--- src/rtl/mips_isa_pkg.sv ---
// Shared MIPS ISA constants, the symbolic instruction-kind enum and encoder error codes.
// Opcode/funct values match the control decoder so both sides agree on the instruction set.
package mips_isa_pkg;

    localparam logic [5:0] OP_RTYPE = 6'h00;
    localparam logic [5:0] OP_J     = 6'h02;
    localparam logic [5:0] OP_JAL   = 6'h03;
    localparam logic [5:0] OP_BEQ   = 6'h04;
    localparam logic [5:0] OP_BNE   = 6'h05;
    localparam logic [5:0] OP_ADDI  = 6'h08;
    localparam logic [5:0] OP_ADDIU = 6'h09;
    localparam logic [5:0] OP_SLTI  = 6'h0A;
    localparam logic [5:0] OP_SLTIU = 6'h0B;
    localparam logic [5:0] OP_ANDI  = 6'h0C;
    localparam logic [5:0] OP_ORI   = 6'h0D;
    localparam logic [5:0] OP_XORI  = 6'h0E;
    localparam logic [5:0] OP_LUI   = 6'h0F;
    localparam logic [5:0] OP_LW    = 6'h23;
    localparam logic [5:0] OP_SW    = 6'h2B;

    localparam logic [5:0] FN_ADD  = 6'h20;
    localparam logic [5:0] FN_ADDU = 6'h21;
    localparam logic [5:0] FN_SUB  = 6'h22;
    localparam logic [5:0] FN_SUBU = 6'h23;
    localparam logic [5:0] FN_AND  = 6'h24;
    localparam logic [5:0] FN_OR   = 6'h25;
    localparam logic [5:0] FN_XOR  = 6'h26;
    localparam logic [5:0] FN_NOR  = 6'h27;
    localparam logic [5:0] FN_SLT  = 6'h2A;
    localparam logic [5:0] FN_SLTU = 6'h2B;

    // Codes 24..31 are unknown kinds.
    typedef enum logic [4:0] {
        K_ADD  = 5'd0,  K_ADDU  = 5'd1,  K_SUB   = 5'd2,  K_SUBU = 5'd3,
        K_AND  = 5'd4,  K_OR    = 5'd5,  K_XOR   = 5'd6,  K_NOR  = 5'd7,
        K_SLT  = 5'd8,  K_SLTU  = 5'd9,  K_ADDI  = 5'd10, K_ADDIU = 5'd11,
        K_SLTI = 5'd12, K_SLTIU = 5'd13, K_ANDI  = 5'd14, K_ORI  = 5'd15,
        K_XORI = 5'd16, K_LUI   = 5'd17, K_LW    = 5'd18, K_SW   = 5'd19,
        K_BEQ  = 5'd20, K_BNE   = 5'd21, K_J     = 5'd22, K_JAL  = 5'd23
    } instr_kind_t;

    localparam logic [1:0] ERR_KIND     = 2'd0;
    localparam logic [1:0] ERR_BRANCH   = 2'd1;
    localparam logic [1:0] ERR_JUMP     = 2'd2;
    localparam logic [1:0] ERR_OVERFLOW = 2'd3;

    function automatic logic [31:0] enc_r(input logic [4:0] rs, input logic [4:0] rt,
                                          input logic [4:0] rd, input logic [5:0] fn);
        return {OP_RTYPE, rs, rt, rd, 5'h00, fn};
    endfunction

    function automatic logic [31:0] enc_i(input logic [5:0] op, input logic [4:0] rs,
                                          input logic [4:0] rt, input logic [15:0] imm);
        return {op, rs, rt, imm};
    endfunction

endpackage

--- src/rtl/mips_instr_encoder_if.sv ---
// Request and output streams of the instruction encoder.
// slave is the encoder side; master is the requester / memory-loader side.
interface mips_instr_encoder_if;
    logic        req_valid;
    logic        req_ready;
    logic [4:0]  req_kind;
    logic [4:0]  req_rs;
    logic [4:0]  req_rt;
    logic [4:0]  req_rd;
    logic [15:0] req_imm;
    logic [31:0] req_target;
    logic        out_valid;
    logic        out_ready;
    logic [31:0] out_addr;
    logic [31:0] out_word;

    modport slave (
        input  req_valid, req_kind, req_rs, req_rt, req_rd, req_imm, req_target, out_ready,
        output req_ready, out_valid, out_addr, out_word
    );

    modport master (
        output req_valid, req_kind, req_rs, req_rt, req_rd, req_imm, req_target, out_ready,
        input  req_ready, out_valid, out_addr, out_word
    );
endinterface

--- src/rtl/mips_instr_pack.sv ---
// Combinational packer: one symbolic request at a given pc -> 32-bit MIPS word,
// or an error code when the kind is unknown or a branch/jump target is unreachable.
module mips_instr_pack
    import mips_isa_pkg::*;
(
    input  logic [4:0]  kind,
    input  logic [4:0]  rs,
    input  logic [4:0]  rt,
    input  logic [4:0]  rd,
    input  logic [15:0] imm,
    input  logic [31:0] target,
    input  logic [31:0] pc,
    output logic [31:0] word,
    output logic        err,
    output logic [1:0]  err_code
);
    logic [31:0]        pc4;
    logic signed [32:0] diff;
    logic signed [32:0] off;
    logic               br_ok;
    logic               j_ok;

    // 33-bit signed difference so that any pair of 32-bit addresses is exact.
    always_comb begin
        pc4   = pc + 32'd4;
        diff  = $signed({1'b0, target}) - $signed({1'b0, pc4});
        off   = diff >>> 2;
        br_ok = (target[1:0] == 2'b00) && ((off[32:15] == '0) || (off[32:15] == '1));
        j_ok  = (target[1:0] == 2'b00) && (target[31:28] == pc4[31:28]);
    end

    always_comb begin
        word     = '0;
        err      = 1'b0;
        err_code = ERR_KIND;
        case (kind)
            K_ADD:   word = enc_r(rs, rt, rd, FN_ADD);
            K_ADDU:  word = enc_r(rs, rt, rd, FN_ADDU);
            K_SUB:   word = enc_r(rs, rt, rd, FN_SUB);
            K_SUBU:  word = enc_r(rs, rt, rd, FN_SUBU);
            K_AND:   word = enc_r(rs, rt, rd, FN_AND);
            K_OR:    word = enc_r(rs, rt, rd, FN_OR);
            K_XOR:   word = enc_r(rs, rt, rd, FN_XOR);
            K_NOR:   word = enc_r(rs, rt, rd, FN_NOR);
            K_SLT:   word = enc_r(rs, rt, rd, FN_SLT);
            K_SLTU:  word = enc_r(rs, rt, rd, FN_SLTU);
            K_ADDI:  word = enc_i(OP_ADDI, rs, rt, imm);
            K_ADDIU: word = enc_i(OP_ADDIU, rs, rt, imm);
            K_SLTI:  word = enc_i(OP_SLTI, rs, rt, imm);
            K_SLTIU: word = enc_i(OP_SLTIU, rs, rt, imm);
            K_ANDI:  word = enc_i(OP_ANDI, rs, rt, imm);
            K_ORI:   word = enc_i(OP_ORI, rs, rt, imm);
            K_XORI:  word = enc_i(OP_XORI, rs, rt, imm);
            K_LUI:   word = enc_i(OP_LUI, 5'd0, rt, imm);
            K_LW:    word = enc_i(OP_LW, rs, rt, imm);
            K_SW:    word = enc_i(OP_SW, rs, rt, imm);
            K_BEQ, K_BNE: begin
                word = enc_i((kind == K_BEQ) ? OP_BEQ : OP_BNE, rs, rt, off[15:0]);
                if (!br_ok) begin
                    err      = 1'b1;
                    err_code = ERR_BRANCH;
                end
            end
            K_J, K_JAL: begin
                word = {(kind == K_J) ? OP_J : OP_JAL, target[27:2]};
                if (!j_ok) begin
                    err      = 1'b1;
                    err_code = ERR_JUMP;
                end
            end
            default: begin
                err      = 1'b1;
                err_code = ERR_KIND;
            end
        endcase
    end
endmodule

--- src/rtl/mips_instr_encoder.sv ---
// Sequential MIPS program builder: accepts symbolic requests and streams {addr, word}
// pairs at a running PC, with overflow and encoding errors latched until the next start.
module mips_instr_encoder
    import mips_isa_pkg::*;
#(
    parameter logic [31:0] BASE_ADDR = 32'h0000_3000,
    parameter int unsigned MAX_WORDS = 1024,
    localparam int unsigned WCW      = $clog2(MAX_WORDS + 1)
) (
    input  logic                  clk,
    input  logic                  rst,
    input  logic                  start,
    input  logic                  finish,
    mips_instr_encoder_if.slave   bus,
    output logic                  busy,
    output logic                  done,
    output logic                  err,
    output logic [1:0]            err_code,
    output logic [WCW-1:0]        word_count
);
    typedef enum logic [1:0] {S_IDLE, S_RUN, S_DONE} state_t;

    state_t      state, state_n;
    logic        finish_pending, finish_pending_n;
    logic [31:0] pc;
    logic        out_valid;
    logic [31:0] out_addr, out_word;
    logic        req_ready, accept, overflow, acc_err, emit;
    logic [1:0]  acc_code;
    logic [31:0] pack_word;
    logic        pack_err;
    logic [1:0]  pack_code;

    mips_instr_pack u_pack (
        .kind     (bus.req_kind),
        .rs       (bus.req_rs),
        .rt       (bus.req_rt),
        .rd       (bus.req_rd),
        .imm      (bus.req_imm),
        .target   (bus.req_target),
        .pc       (pc),
        .word     (pack_word),
        .err      (pack_err),
        .err_code (pack_code)
    );

    // Capacity overflow outranks any encoding error of the same request.
    always_comb begin
        req_ready = (state == S_RUN) && !finish_pending && (!out_valid || bus.out_ready);
        accept    = bus.req_valid && req_ready;
        overflow  = (word_count == WCW'(MAX_WORDS));
        acc_err   = accept && (overflow || pack_err);
        acc_code  = overflow ? ERR_OVERFLOW : pack_code;
        emit      = accept && !acc_err;
    end

    always_comb begin
        state_n          = state;
        finish_pending_n = finish_pending;
        case (state)
            S_IDLE, S_DONE: begin
                if (start) begin
                    state_n          = S_RUN;
                    finish_pending_n = 1'b0;
                end
            end
            S_RUN: begin
                if (acc_err) begin
                    state_n          = S_DONE;
                    finish_pending_n = 1'b0;
                end else if (finish || finish_pending) begin
                    // Wait for the last word (including one accepted right now) to drain.
                    if (emit || (out_valid && !bus.out_ready)) begin
                        finish_pending_n = 1'b1;
                    end else begin
                        state_n          = S_DONE;
                        finish_pending_n = 1'b0;
                    end
                end
            end
            default: state_n = S_IDLE;
        endcase
    end

    always_ff @(posedge clk) begin
        if (rst) state <= S_IDLE;
        else     state <= state_n;
    end

    always_ff @(posedge clk) begin
        if (rst) begin
            finish_pending <= 1'b0;
            busy           <= 1'b0;
            done           <= 1'b0;
            err            <= 1'b0;
            err_code       <= '0;
            word_count     <= '0;
            pc             <= BASE_ADDR;
            out_valid      <= 1'b0;
            out_addr       <= '0;
            out_word       <= '0;
        end else begin
            finish_pending <= finish_pending_n;
            busy           <= (state_n == S_RUN);
            done           <= (state_n == S_DONE);
            if ((state != S_RUN) && start) begin
                pc         <= BASE_ADDR;
                word_count <= '0;
                err        <= 1'b0;
                err_code   <= '0;
            end
            if (emit) begin
                pc         <= pc + 32'd4;
                word_count <= word_count + 1'b1;
            end
            if (acc_err && !err) begin
                err      <= 1'b1;
                err_code <= acc_code;
            end
            if (emit) begin
                out_valid <= 1'b1;
                out_addr  <= pc;
                out_word  <= pack_word;
            end else if (bus.out_ready) begin
                out_valid <= 1'b0;
            end
        end
    end

    assign bus.req_ready = req_ready;
    assign bus.out_valid = out_valid;
    assign bus.out_addr  = out_addr;
    assign bus.out_word  = out_word;
endmodule

--- src/flat_wrapper.sv ---
// flat-port wrapper written by rule: the top's interface ports become plain ports
module mips_instr_encoder_flat import mips_isa_pkg::*;
#(
    parameter logic [31:0] BASE_ADDR = 32'h0000_3000,
    parameter int unsigned MAX_WORDS = 1024,
    localparam int unsigned WCW      = $clog2(MAX_WORDS + 1)
)
  (clk, rst, start, finish, busy, done, err, err_code, word_count, bus_req_valid, bus_req_kind, bus_req_rs, bus_req_rt, bus_req_rd, bus_req_imm, bus_req_target, bus_out_ready, bus_req_ready, bus_out_valid, bus_out_addr, bus_out_word);
  mips_instr_encoder_if bus_i ();
  input  logic clk;
  input  logic rst;
  input  logic start;
  input  logic finish;
  output logic busy;
  output logic done;
  output logic err;
  output logic [1:0] err_code;
  output logic [WCW-1:0] word_count;
  input wire logic [$bits(bus_i.req_valid)-1:0] bus_req_valid;
  input wire logic [$bits(bus_i.req_kind)-1:0] bus_req_kind;
  input wire logic [$bits(bus_i.req_rs)-1:0] bus_req_rs;
  input wire logic [$bits(bus_i.req_rt)-1:0] bus_req_rt;
  input wire logic [$bits(bus_i.req_rd)-1:0] bus_req_rd;
  input wire logic [$bits(bus_i.req_imm)-1:0] bus_req_imm;
  input wire logic [$bits(bus_i.req_target)-1:0] bus_req_target;
  input wire logic [$bits(bus_i.out_ready)-1:0] bus_out_ready;
  output wire logic [$bits(bus_i.req_ready)-1:0] bus_req_ready;
  output wire logic [$bits(bus_i.out_valid)-1:0] bus_out_valid;
  output wire logic [$bits(bus_i.out_addr)-1:0] bus_out_addr;
  output wire logic [$bits(bus_i.out_word)-1:0] bus_out_word;
  assign bus_i.req_valid = bus_req_valid;
  assign bus_i.req_kind = bus_req_kind;
  assign bus_i.req_rs = bus_req_rs;
  assign bus_i.req_rt = bus_req_rt;
  assign bus_i.req_rd = bus_req_rd;
  assign bus_i.req_imm = bus_req_imm;
  assign bus_i.req_target = bus_req_target;
  assign bus_i.out_ready = bus_out_ready;
  assign bus_req_ready = bus_i.req_ready;
  assign bus_out_valid = bus_i.out_valid;
  assign bus_out_addr = bus_i.out_addr;
  assign bus_out_word = bus_i.out_word;
  mips_instr_encoder #(.BASE_ADDR(BASE_ADDR), .MAX_WORDS(MAX_WORDS)) u_core (.clk(clk), .rst(rst), .start(start), .finish(finish), .bus(bus_i), .busy(busy), .done(done), .err(err), .err_code(err_code), .word_count(word_count));
endmodule
--- config.mk ---
export PLATFORM = ihp-sg13g2
export DESIGN_NAME = mips_instr_encoder_flat
export DESIGN_NICKNAME = d
export VERILOG_FILES = /design/src/rtl/mips_isa_pkg.sv /design/src/rtl/mips_instr_encoder_if.sv /design/src/rtl/mips_instr_pack.sv /design/src/rtl/mips_instr_encoder.sv /design/src/flat_wrapper.sv
export SDC_FILE = /design/constraint.sdc
export NUM_CORES = 1
export LEC_CHECK = 0
export ABC_AREA = 1
export BUFFER_PORTS_ARGS = -buffer_cell sg13g2_buf_4
export CAP_MARGIN = 20
export CORE_MARGIN = 20
export CORE_UTILIZATION = 37
export CTS_CLUSTER_DIAMETER = 150
export DETAILED_ROUTE_END_ITERATION = 10
export HOLD_SLACK_MARGIN = 0.03
export SYNTH_ARGS = -nofsm -noshare
export SYNTH_HDL_FRONTEND = slang
export SYNTH_SLANG_ARGS = --single-unit
--- constraint.sdc ---
create_clock -name clk -period 6.5 [get_ports clk]
set_input_delay 0.325 -clock clk [delete_from_list [all_inputs] [get_ports clk]]
set_output_delay 0.325 -clock clk [all_outputs]
set_load 0.005 [all_outputs]
# Word-level counts from Yosys, hierarchy flattened
# Cells that the tools add are included.
# op_classes
n_reduce_logical	33
mux	30
n_eq_ne	33
n_addsub	3
# op_table
cell	n
32-bit case mux with 22 select lines	1
32-bit 2-to-1 mux	2
5-bit by 4-bit equality test with 1-bit output (second input constant)	8
5-bit equality test (second input constant)	8
32-bit by 32-bit subtractor with 33-bit output	1
32-bit by 3-bit adder with 32-bit output (second input constant)	1
11-bit 2-to-1 mux	2
5-bit by 3-bit equality test with 1-bit output (second input constant)	4
20-bit OR reduction	1
18-bit equality test (second input constant)	1
18-bit zero test	1
2-bit 2-to-1 mux	8
1-bit 2-to-1 mux	13
11-bit by 1-bit adder with 11-bit output (second input constant)	1
11-bit equality test (second input constant)	1
5-bit by 2-bit equality test with 1-bit output (second input constant)	2
1-bit logical AND	10
2-bit case mux with 2 select lines	2
2-bit nonzero test	4
2-bit OR reduction	3
5-bit by 1-bit equality test with 1-bit output (second input constant)	1
1-bit zero test	5
5-bit zero test	1
1-bit logical OR	5
other kinds (10)	13
# totals
ff_bits	116
inputBits	74
word_cells	110

# Logic depth before layout (Yosys ltp)
# Gate-level depths: netlist of the first run.
# depth
depth_word	17
ltp_mapped	51
ltp_nobuf	47

# Modules after synthesis
# A second synthesis of the first run with hierarchy kept.
# hier_totals
cells_unflattened	1106
area_unflattened_um2	13821.6
# by_module_without_submodules
module	n_inst	cells_each	area_each_um2
mips_instr_encoder	1	574	9217.0
mips_instr_pack	1	532	4604.6

# Least setup slack after synthesis of the first run
# OpenSTA, ideal clock, no wires.
# synth_timing
kind	reg2reg
startpoint	reg u_core.pc[2]
endpoint	reg u_core.pc[21]
synth_period_minus_slack_ps	3733
path_slack_ps	2767
path_buffers	4
stages_incl_launch_ff	41
setup_ps	131
arrival_ps	3601
path_cell_list	dfrbpq_1 buf_8 nand2_2 nor2_2 nand2_2 nor2_2 nand3_1 nand2b_2 nor2_2 nand3_1 nand2b_2 nor2_2 nand2_2 nor2_2 nand3_1 nand3b_1 inv_2 nand2_2 (+5 left out) xnor2_1 nand2_2 nor2b_2 inv_2 nor2_2 and4_1 o21ai_1 a21oi_1 nand2_2 nor2b_2 buf_8 inv_8 nand2_2 inv_4 buf_8 buf_16 nand2_2 a21oi_2
# synth_between
elab_chain_cells	12
elab_cells_between_ends	17
classes_between	add/sub (2); eq/ne (2); mux (4); reduce/logical (9)
# synth_rtl
element	line_no	source
from (decl)	mips_instr_encoder.sv:25	logic [31:0] pc;
from (signal assigned)	mips_instr_encoder.sv:113	pc <= pc + 32'd4;
32-bit by 3-bit adder with 32-bit output (*)	mips_instr_pack.sv:25, mips_instr_encoder.sv:113	
32-bit by 32-bit subtractor with 33-bit output	mips_instr_pack.sv:26	diff = $signed({1'b0, target}) - $signed({1'b0, pc4});
18-bit equality test or 18-bit zero test (tied branches)	mips_instr_pack.sv:28	br_ok = (target[1:0] == 2'b00) && ((off[32:15] == '0) || (off[32:15] == '1));
1-bit logical OR	mips_instr_pack.sv:28	
1-bit logical AND	mips_instr_pack.sv:28	
1-bit 2-to-1 mux	mips_instr_pack.sv:59	if (!br_ok) begin
1-bit case mux with 3 select lines	mips_instr_pack.sv:36	case (kind)
1-bit logical OR	mips_instr_encoder.sv:52	acc_err = accept && (overflow || pack_err);
1-bit logical AND	mips_instr_encoder.sv:52	
1-bit zero test	mips_instr_encoder.sv:54	emit = accept && !acc_err;
1-bit logical AND	mips_instr_encoder.sv:54	
32-bit 2-to-1 mux or 2-bit nonzero test (tied branches)	n/a	
# Every way passes the cells marked *; elsewhere a longest branch is shown, timed or not.
# A chain may end at the register's enable or synchronous reset.

# Final worst setup path of the first run
# layout_timing
startpoint	reg u_core.pc[2]
endpoint	reg u_core.out_word[22] (netlist: u_core.bus.out_word[22])
# layout_between
elab_chain_cells	11
elab_cells_between_ends	15
classes_between	add/sub (2); eq/ne (2); mux (3); reduce/logical (8)
# layout_rtl
element	line_no	source
32-bit by 3-bit adder with 32-bit output (*)	mips_instr_pack.sv:25	pc4 = pc + 32'd4;
32-bit by 32-bit subtractor with 33-bit output	mips_instr_pack.sv:26	
18-bit equality test or 18-bit zero test (tied branches)	mips_instr_pack.sv:28	
1-bit logical OR	mips_instr_pack.sv:28	
1-bit logical AND	mips_instr_pack.sv:28	
1-bit 2-to-1 mux	mips_instr_pack.sv:59	
1-bit case mux with 3 select lines (*)	mips_instr_pack.sv:36	
1-bit logical OR (*)	mips_instr_encoder.sv:52	
1-bit logical AND (*)	mips_instr_encoder.sv:52	
1-bit zero test (*)	mips_instr_encoder.sv:54	
1-bit logical AND (*)	mips_instr_encoder.sv:54	
to (signal assigned)	mips_instr_encoder.sv:123	out_word <= pack_word;
to (decl)	mips_instr_encoder.sv:27	logic [31:0] out_addr, out_word;
# Marks and branches as above.

==> run summary, run 1 <==
Yosys warns: 1
Crit path time final: 5.21 ns
Port Buffers: 152
Worst-path fanout max: 8
Ports: 156
Pre-CTS setup slack: 1.36 ns
Cell family with most CP delay: simple AND/OR/NAND/NOR gates
Rows: 49
Crit path buf inv count: 9
Register area: 0.00534 mm2
Fillers: 2117
Antenna violations before repair: 0
Synth Register Bits: 109
Vert. Die Dim: 230 um
GRT Util Overall: 7.49%
Initial Util: 38.0%
Number of global-route vias before repair: 7134
Crit path from: u_core.pc[2]$_SDFFE_PP0P_
Final cell count without fillers: 1301
Clock Latency Late Sink: 0.30 ns
Setup WS post-layout: 1.29 ns
Clk root buf: buf_8
Die span in x: 230 um
CTS tree: done
Synth-to-layout area growth: 26.6%
Global-route wire length before repair: 45000 um
Post-CTS Hold Buffers: 0
Fin Setup TNS: 0 ns
Post-layout net count: 1374
Fmax: 192 MHz
Die Area: 0.0527 mm2
Total CTS buffers: 17
Reg2reg setup slack: 1.29 ns
Tap cells: 0
Dpl hpwl: 25000 um
Worst-Margin Slew: 0.551 ns
Seq/Total Area, Yosys: 40.1%
Largest net degree at the start of global routing: 17
Hold Violations, Final: 0
Clk sink count: 109
Clk_skew: 0.00324 ns
Max H-tree Level: 4
Most frequent cells in the layout: 183 x nand2_1, 152 x buf_4, 135 x inv_1
Drt via density: 5.27
# Post-CTS Setup Buffers: 0
Multi-input logic area: 0.00659 mm2
Post-layout util: 48.1%
Maxcap violations: 0
RSZ-0062 raised after global routing: false
GRT Residual Overflow: 0
CP Launch Type: register
Outcome: finished with violations
RePlAce Congestion: 0.573
ANT cells: 0
Placed Instances: 1281
Worst EP required: 6.68 ns
Lkg Pwr: 1230 nW
Layout cell share with drive strength beyond 1: 18.6%
Slowest cell delay on critical path: 0.25 ns
Rel. slew slack: 78.0%
Hold_sp: rst
Post-synth cell types: 37
Worst path arrival time: 5.38 ns
Clk buf depth: 2
Slew Viols, Final: 0
Failing checks: max-fanout violations
Mapped Cells: 1010
Antenna Nets Post-Route: 0
Synth Flop Type: dfrbpq_1
Area of the core: 0.0350 mm2
Syn Std Cell Area: 0.0133 mm2
Setup crit end kind: register
Slowest CP cell: dfrbpq_1
CP Class: reg2reg
Drt wl/cell: 22.8 um
Final Cycle Share: 80.1%
Post-Syn Area per Cell: 13.2 um2
Via count: 6850
Worst min path class: in2reg
Leading cell type in the layout, fill and taps excluded: nand2_1
Max-fanout violation count: 1
Reg clk slew, reported paths: 0.03 ns
Final count of negative-setup-slack endpoints: 0
Initial DRC Count: 267
CTS resizes: 0
R2R Path Start: u_core.pc[2]$_SDFFE_PP0P_
Residual DRC count: 0
Overall power: 1.68 mW
CP most frequent cell: nor2_2
Drt pass-1 iters: 4
Worst VDD drop: 7.91 mV
Power density over cell area: 99.7 mW/mm2
Final wirelength: 29700 um
==> per-layer routing <==
layer / vias up / GRT usage (%) / routed length, um
Metal5: - / 0 / 0
Metal4: 0 / 0 / 370
Metal3: 70 / 13.1 / 13900
Metal2: 2949 / 17.2 / 15400
Metal1: 3831 / - / -
==> worst register-to-register path, delay by kind of cell, from the launching register on <==
kind | cells | stage delay, ns
flops | 1 | 0.25
simple gates | 26 | 3.11
buf+inv | 9 | 1.18
xor+xnor | 1 | 0.17
compound gates | 4 | 0.38
==> metrics by stage <==
stage | hold slack [ns] | cell area [um2]
after floorplan | 0.273 | 14100
after global placement | 0.283 | 16100
after detailed placement | 0.289 | 16100
after CTS | 0.172 | 16900
after global routing | 0.180 | 16900
final | 0.192 | 16900
==> cell type report <==
cell class | count | share of cell area (%)
Multi-Input combinational cell | 720 | 39.1
Timing Repair Buffer | 204 | 15.3
Tie cell | 112 | 4.82
Inverter | 136 | 4.52
Sequential cell | 109 | 31.7
Clock inverter | 3 | 0.0969
Clock buffer | 17 | 4.45
==> synthesized netlist by cell type, drive strengths merged (2+ instances only) <==
cell | instances | share of area (%)
inv | 136 | 5.7
nor2b | 21 | 1.5
nand3 | 44 | 3.0
or2 | 2 | 0.14
nor3 | 20 | 1.4
a21oi | 131 | 9.7
nor2 | 94 | 5.4
xor2 | 11 | 1.2
dfrbpq | 109 | 40
nand3b | 5 | 0.48
nand4 | 3 | 0.25
a221oi | 12 | 1.3
nand2b | 27 | 2.0
and3 | 2 | 0.19
o21ai | 84 | 5.7
xnor2 | 24 | 2.6
a22oi | 11 | 0.90
and2 | 5 | 0.34
nor4 | 7 | 0.57
nand2 | 215 | 13
buf | 43 | 4.5
==> registers in the layout, indices dropped and copies added, names as in the netlist <==
register and cells:
u_core.bus.out_valid 1, u_core.bus.out_addr 30, u_core.bus.out_word 31, u_core.finish_pending 1, u_core.busy 1, u_core.err_code 2, u_core.done 1, u_core.err 1
u_core.pc 30, u_core.word_count 11
==> path summary, 6_finish.rpt <==
| path | endpoint | cells past startpoint |
|---|---|---|
| worst min-delay path | u_core.pc[14]$_SDFFE_PP0P_ | 2 |
| worst max register to register | u_core.bus.out_word[22]$_SDFFE_PP0P_ | 40 |
| worst min register to register | u_core.bus.out_word[31]$_SDFFE_PP0P_ | 2 |
| worst max-delay path | u_core.bus.out_word[22]$_SDFFE_PP0P_ | 40 |
==> logic make-up after synthesis <==
kind of cell	count (synthesis)	synth area share, %
xor+xnor	35	3.82
other cells	2	0.109
buf+inv	179	10.3
compound gates	239	17.8
flops	109	40.1
simple gates	446	27.9
==> power breakdown <==
part / switching [mW] / internal (mW)
Combinational: 0.0942 / 0.0764
Clock: 0.197 / 0.370
Sequential: 0.00789 / 0.933
Total: 0.299 / 1.38
Power figures use the tool's default switching activity.
==> run 2, diff against run 1 <==
--- a/config.mk
+++ b/config.mk
@@ -5,7 +5,7 @@
 export SDC_FILE = /design/constraint.sdc
 export NUM_CORES = 1
 export LEC_CHECK = 0
-export ABC_AREA = 1
+export ABC_AREA = 0
 export BUFFER_PORTS_ARGS = -buffer_cell sg13g2_buf_4
 export CAP_MARGIN = 20
 export CORE_MARGIN = 20
==> constraint.sdc (replaced) <==
create_clock -name clk -period 4.5 [get_ports clk]
set_input_delay 0.225 -clock clk [delete_from_list [all_inputs] [get_ports clk]]
set_output_delay 0.225 -clock clk [all_outputs]
set_load 0.005 [all_outputs]
==> run summary, run 2 <==
Outcome: finished with violations
Failing checks: max-fanout violations
# Post-CTS Setup Buffers: 0
Biggest register: u_core.bus.out_word
Largest net degree at the start of global routing: 17
CTS resizes: 0
Fillers: 3550
Synth-to-layout area growth: 13.2%
Largest regs: u_core.bus.out_word x31, u_core.bus.out_addr x30, u_core.pc x30
CP Launch Type: register
Antenna Nets Post-Route: 0
Most frequent cells after synthesis: 191 x o21ai_1, 150 x buf_1, 123 x a21oi_1
Max H-tree Level: 4
Largest register FFs: 31
Port Buffers: 152
Vert. Die Dim: 278 um
Rel. slew slack: 80.7%
Via count: 12639
Drt via density: 6.69
Post-CTS Hold Buffers: 0
Final wirelength: 57700 um
GRT Util Overall: 9.64%
Synth Flop Type: dfrbpq_1
Share of the synthesized area in the top cell type: 25.5%
RePlAce Congestion: 0.576
Worst-path fanout max: 8
Dpl hpwl: 48000 um
Worst EP required: 4.69 ns
Final count of negative-setup-slack endpoints: 0
Worst path arrival time: 4.20 ns
Initial DRC Count: 1039
Leading cell type in the layout, fill and taps excluded: o21ai_1
Rows: 62
Clock Latency Late Sink: 0.32 ns
CP Class: reg2reg
Ports: 156
Most frequent cells in the layout: 191 x o21ai_1, 153 x buf_4, 144 x buf_1
Worst min path class: in2reg
Mapped Cells: 1680
Initial Util: 37.6%
Clk buf depth: 2
Register area: 0.00534 mm2
Comb power frac: 14.1%
Crit path time final: 4.01 ns
Sw frac: 21.6%
Yosys top cell by area: dfrbpq_1
Worst-Margin Slew: 0.485 ns
Die Area: 0.0772 mm2
Net Switching: 0.551 mW
Post-Syn Area per Cell: 12.5 um2
Clock share of power: 33.8%
Drt pass-1 iters: 5
Fmax: 249 MHz
R2R Path Start: u_core.pc[3]$_SDFFE_PP0P_
Antenna violations before repair: 0
Power density over cell area: 108 mW/mm2
Post-synth cell types: 37
Residual DRC count: 0
Die span in x: 278 um
Drt wl/cell: 30.5 um
Clk sink count: 109
Number of global-route vias before repair: 12166
CTS tree: done
Hold depth: 3
RSZ-0062 raised after global routing: false
Reg clk slew, reported paths: 0.03 ns
Syn Std Cell Area: 0.0209 mm2
Final Cycle Share: 89.1%
Hold Violations, Final: 0
Area of the core: 0.0557 mm2
Seq/Total Area, Yosys: 25.5%
Lkg Pwr: 2100 nW
Maxcap violations: 0
Multi-input logic area: 0.0130 mm2
Clk root buf: buf_8
FF-to-FF path depth: 21
Slew Viols, Final: 0
Synth area leaders: dfrbpq_1 25%, o21ai_1 8.3%, a21oi_1 5.3%, buf_1 5.2%, nor2_1 4.1%
ANT cells: 0
GRT Residual Overflow: 0
Worst VDD drop: 2.06 mV
Seq pwr share: 52.2%
Global-route wire length before repair: 86000 um
Post-layout util: 42.6%
Layout cell share with drive strength beyond 1: 10.7%
Synth Register Bits: 109
Total CTS buffers: 17
Tap cells: 0
Clk_skew: 0.0185 ns
Count leader, synth: o21ai_1
Crit path from: u_core.pc[3]$_SDFFE_PP0P_
Internal: 2.00 mW
Max-fanout violation count: 1
Post-layout net count: 1963
Hold_sp: start
Fin Setup TNS: 0 ns
Setup crit end kind: register
Yosys warns: 1
==> run 2: changes by cell type after synthesis, moves of 46 or more <==
| cell | previous run | this run |
|---|---|---|
| nor3_1 | 20 | 78 |
| mux2_1 | 0 | 46 |
| inv_1 | 132 | 69 |
| buf_1 | 20 | 150 |
| nand2_1 | 183 | 110 |
| o21ai_1 | 84 | 191 |
| nor2b_1 | 18 | 66 |
==> run 2: cell families (layout without fill, tap and decap cells) <==
| kind of cell | after synthesis | count (layout) | share of synthesized area, % |
|---|---|---|---|
| other cells | 2 | 112 | 0.0693 |
| mux | 46 | 46 | 3.98 |
| compound gates | 431 | 431 | 20.6 |
| buf+inv | 295 | 395 | 12.2 |
| flops | 109 | 109 | 25.5 |
| simple gates | 720 | 720 | 32.4 |
| xor+xnor | 77 | 77 | 5.34 |
==> run 2: power by group through the flow <==
stage	combinational, mW	sequential, mW	clock [mW]
final	0.359	1.33	0.862
after floorplan	0.244	1.34	0
after global routing	0.393	1.33	0.916
after CTS	0.354	1.33	0.881
after global placement	0.349	1.34	0
after detailed placement	0.352	1.34	0
==> run 2: per-stage QoR <==
| step | power (mW) | area [um2] | setup WS (ns) | std cells | hold slack (ns) |
|---|---|---|---|---|---|
| 2_1_floorplan | 1.59 | 21700 | 1.60 | 1790 | 0.277 |
| 3_3_place_gp | 1.69 | 22900 | 0.712 | 1870 | 0.287 |
| 3_5_place_dp | 1.70 | 22900 | 0.578 | 1870 | 0.288 |
| 4_1_cts | 2.57 | 23700 | 0.547 | 1890 | 0.0875 |
| 5_1_grt | 2.64 | 23700 | 0.140 | 1890 | 0.0821 |
| 6_report | 2.55 | 23700 | 0.490 | 1890 | 0.118 |
==> run 2: final timing paths <==
path	to	slack [ns]
hold reg to reg	u_core.bus.out_word[4]$_SDFFE_PP0P_	0.29
setup reg to reg	u_core.bus.out_word[0]$_SDFFE_PP0P_	0.49
setup / recovery	u_core.bus.out_word[0]$_SDFFE_PP0P_	0.49
hold / removal	u_core.busy$_SDFF_PP0_	0.12
==> run 2: layer usage <==
metal / GRT usage (%) / wire length, um
Metal2: 23.4 / 27400
Metal3: 15.5 / 26000
Metal4: 0.598 / 4230
Metal5: 0 / 57
==> run 2: area by class of cell <==
type / instances / share of cell area [%]
Tie cell: 112 / 3.43
Clock buffer: 17 / 3.16
Timing Repair Buffer: 306 / 14.2
Inverter: 69 / 1.58
Sequential cell: 109 / 22.5
Clock inverter: 3 / 0.0689
Multi-Input combinational cell: 1274 / 55.0
==> run 2: worst max-delay path, stage by stage (launching register included) <==
cell and delay (ns):
dfrbpq_1 0.18, buf_1 0.18, and4_1 0.27, buf_1 0.15, nand4_1 0.29, a21o_1 0.18
a221oi_1 0.18, o21ai_1 0.15, a221oi_1 0.35, a221oi_1 0.12, nand3b_1 0.17, nor4_1 0.20
nand4_1 0.19, nor4_2 0.23, and2_1 0.13, a221oi_1 0.08, buf_2 0.16, buf_2 0.14
buf_1 0.14, buf_1 0.17, nor3_1 0.14, nor3_1 0.06
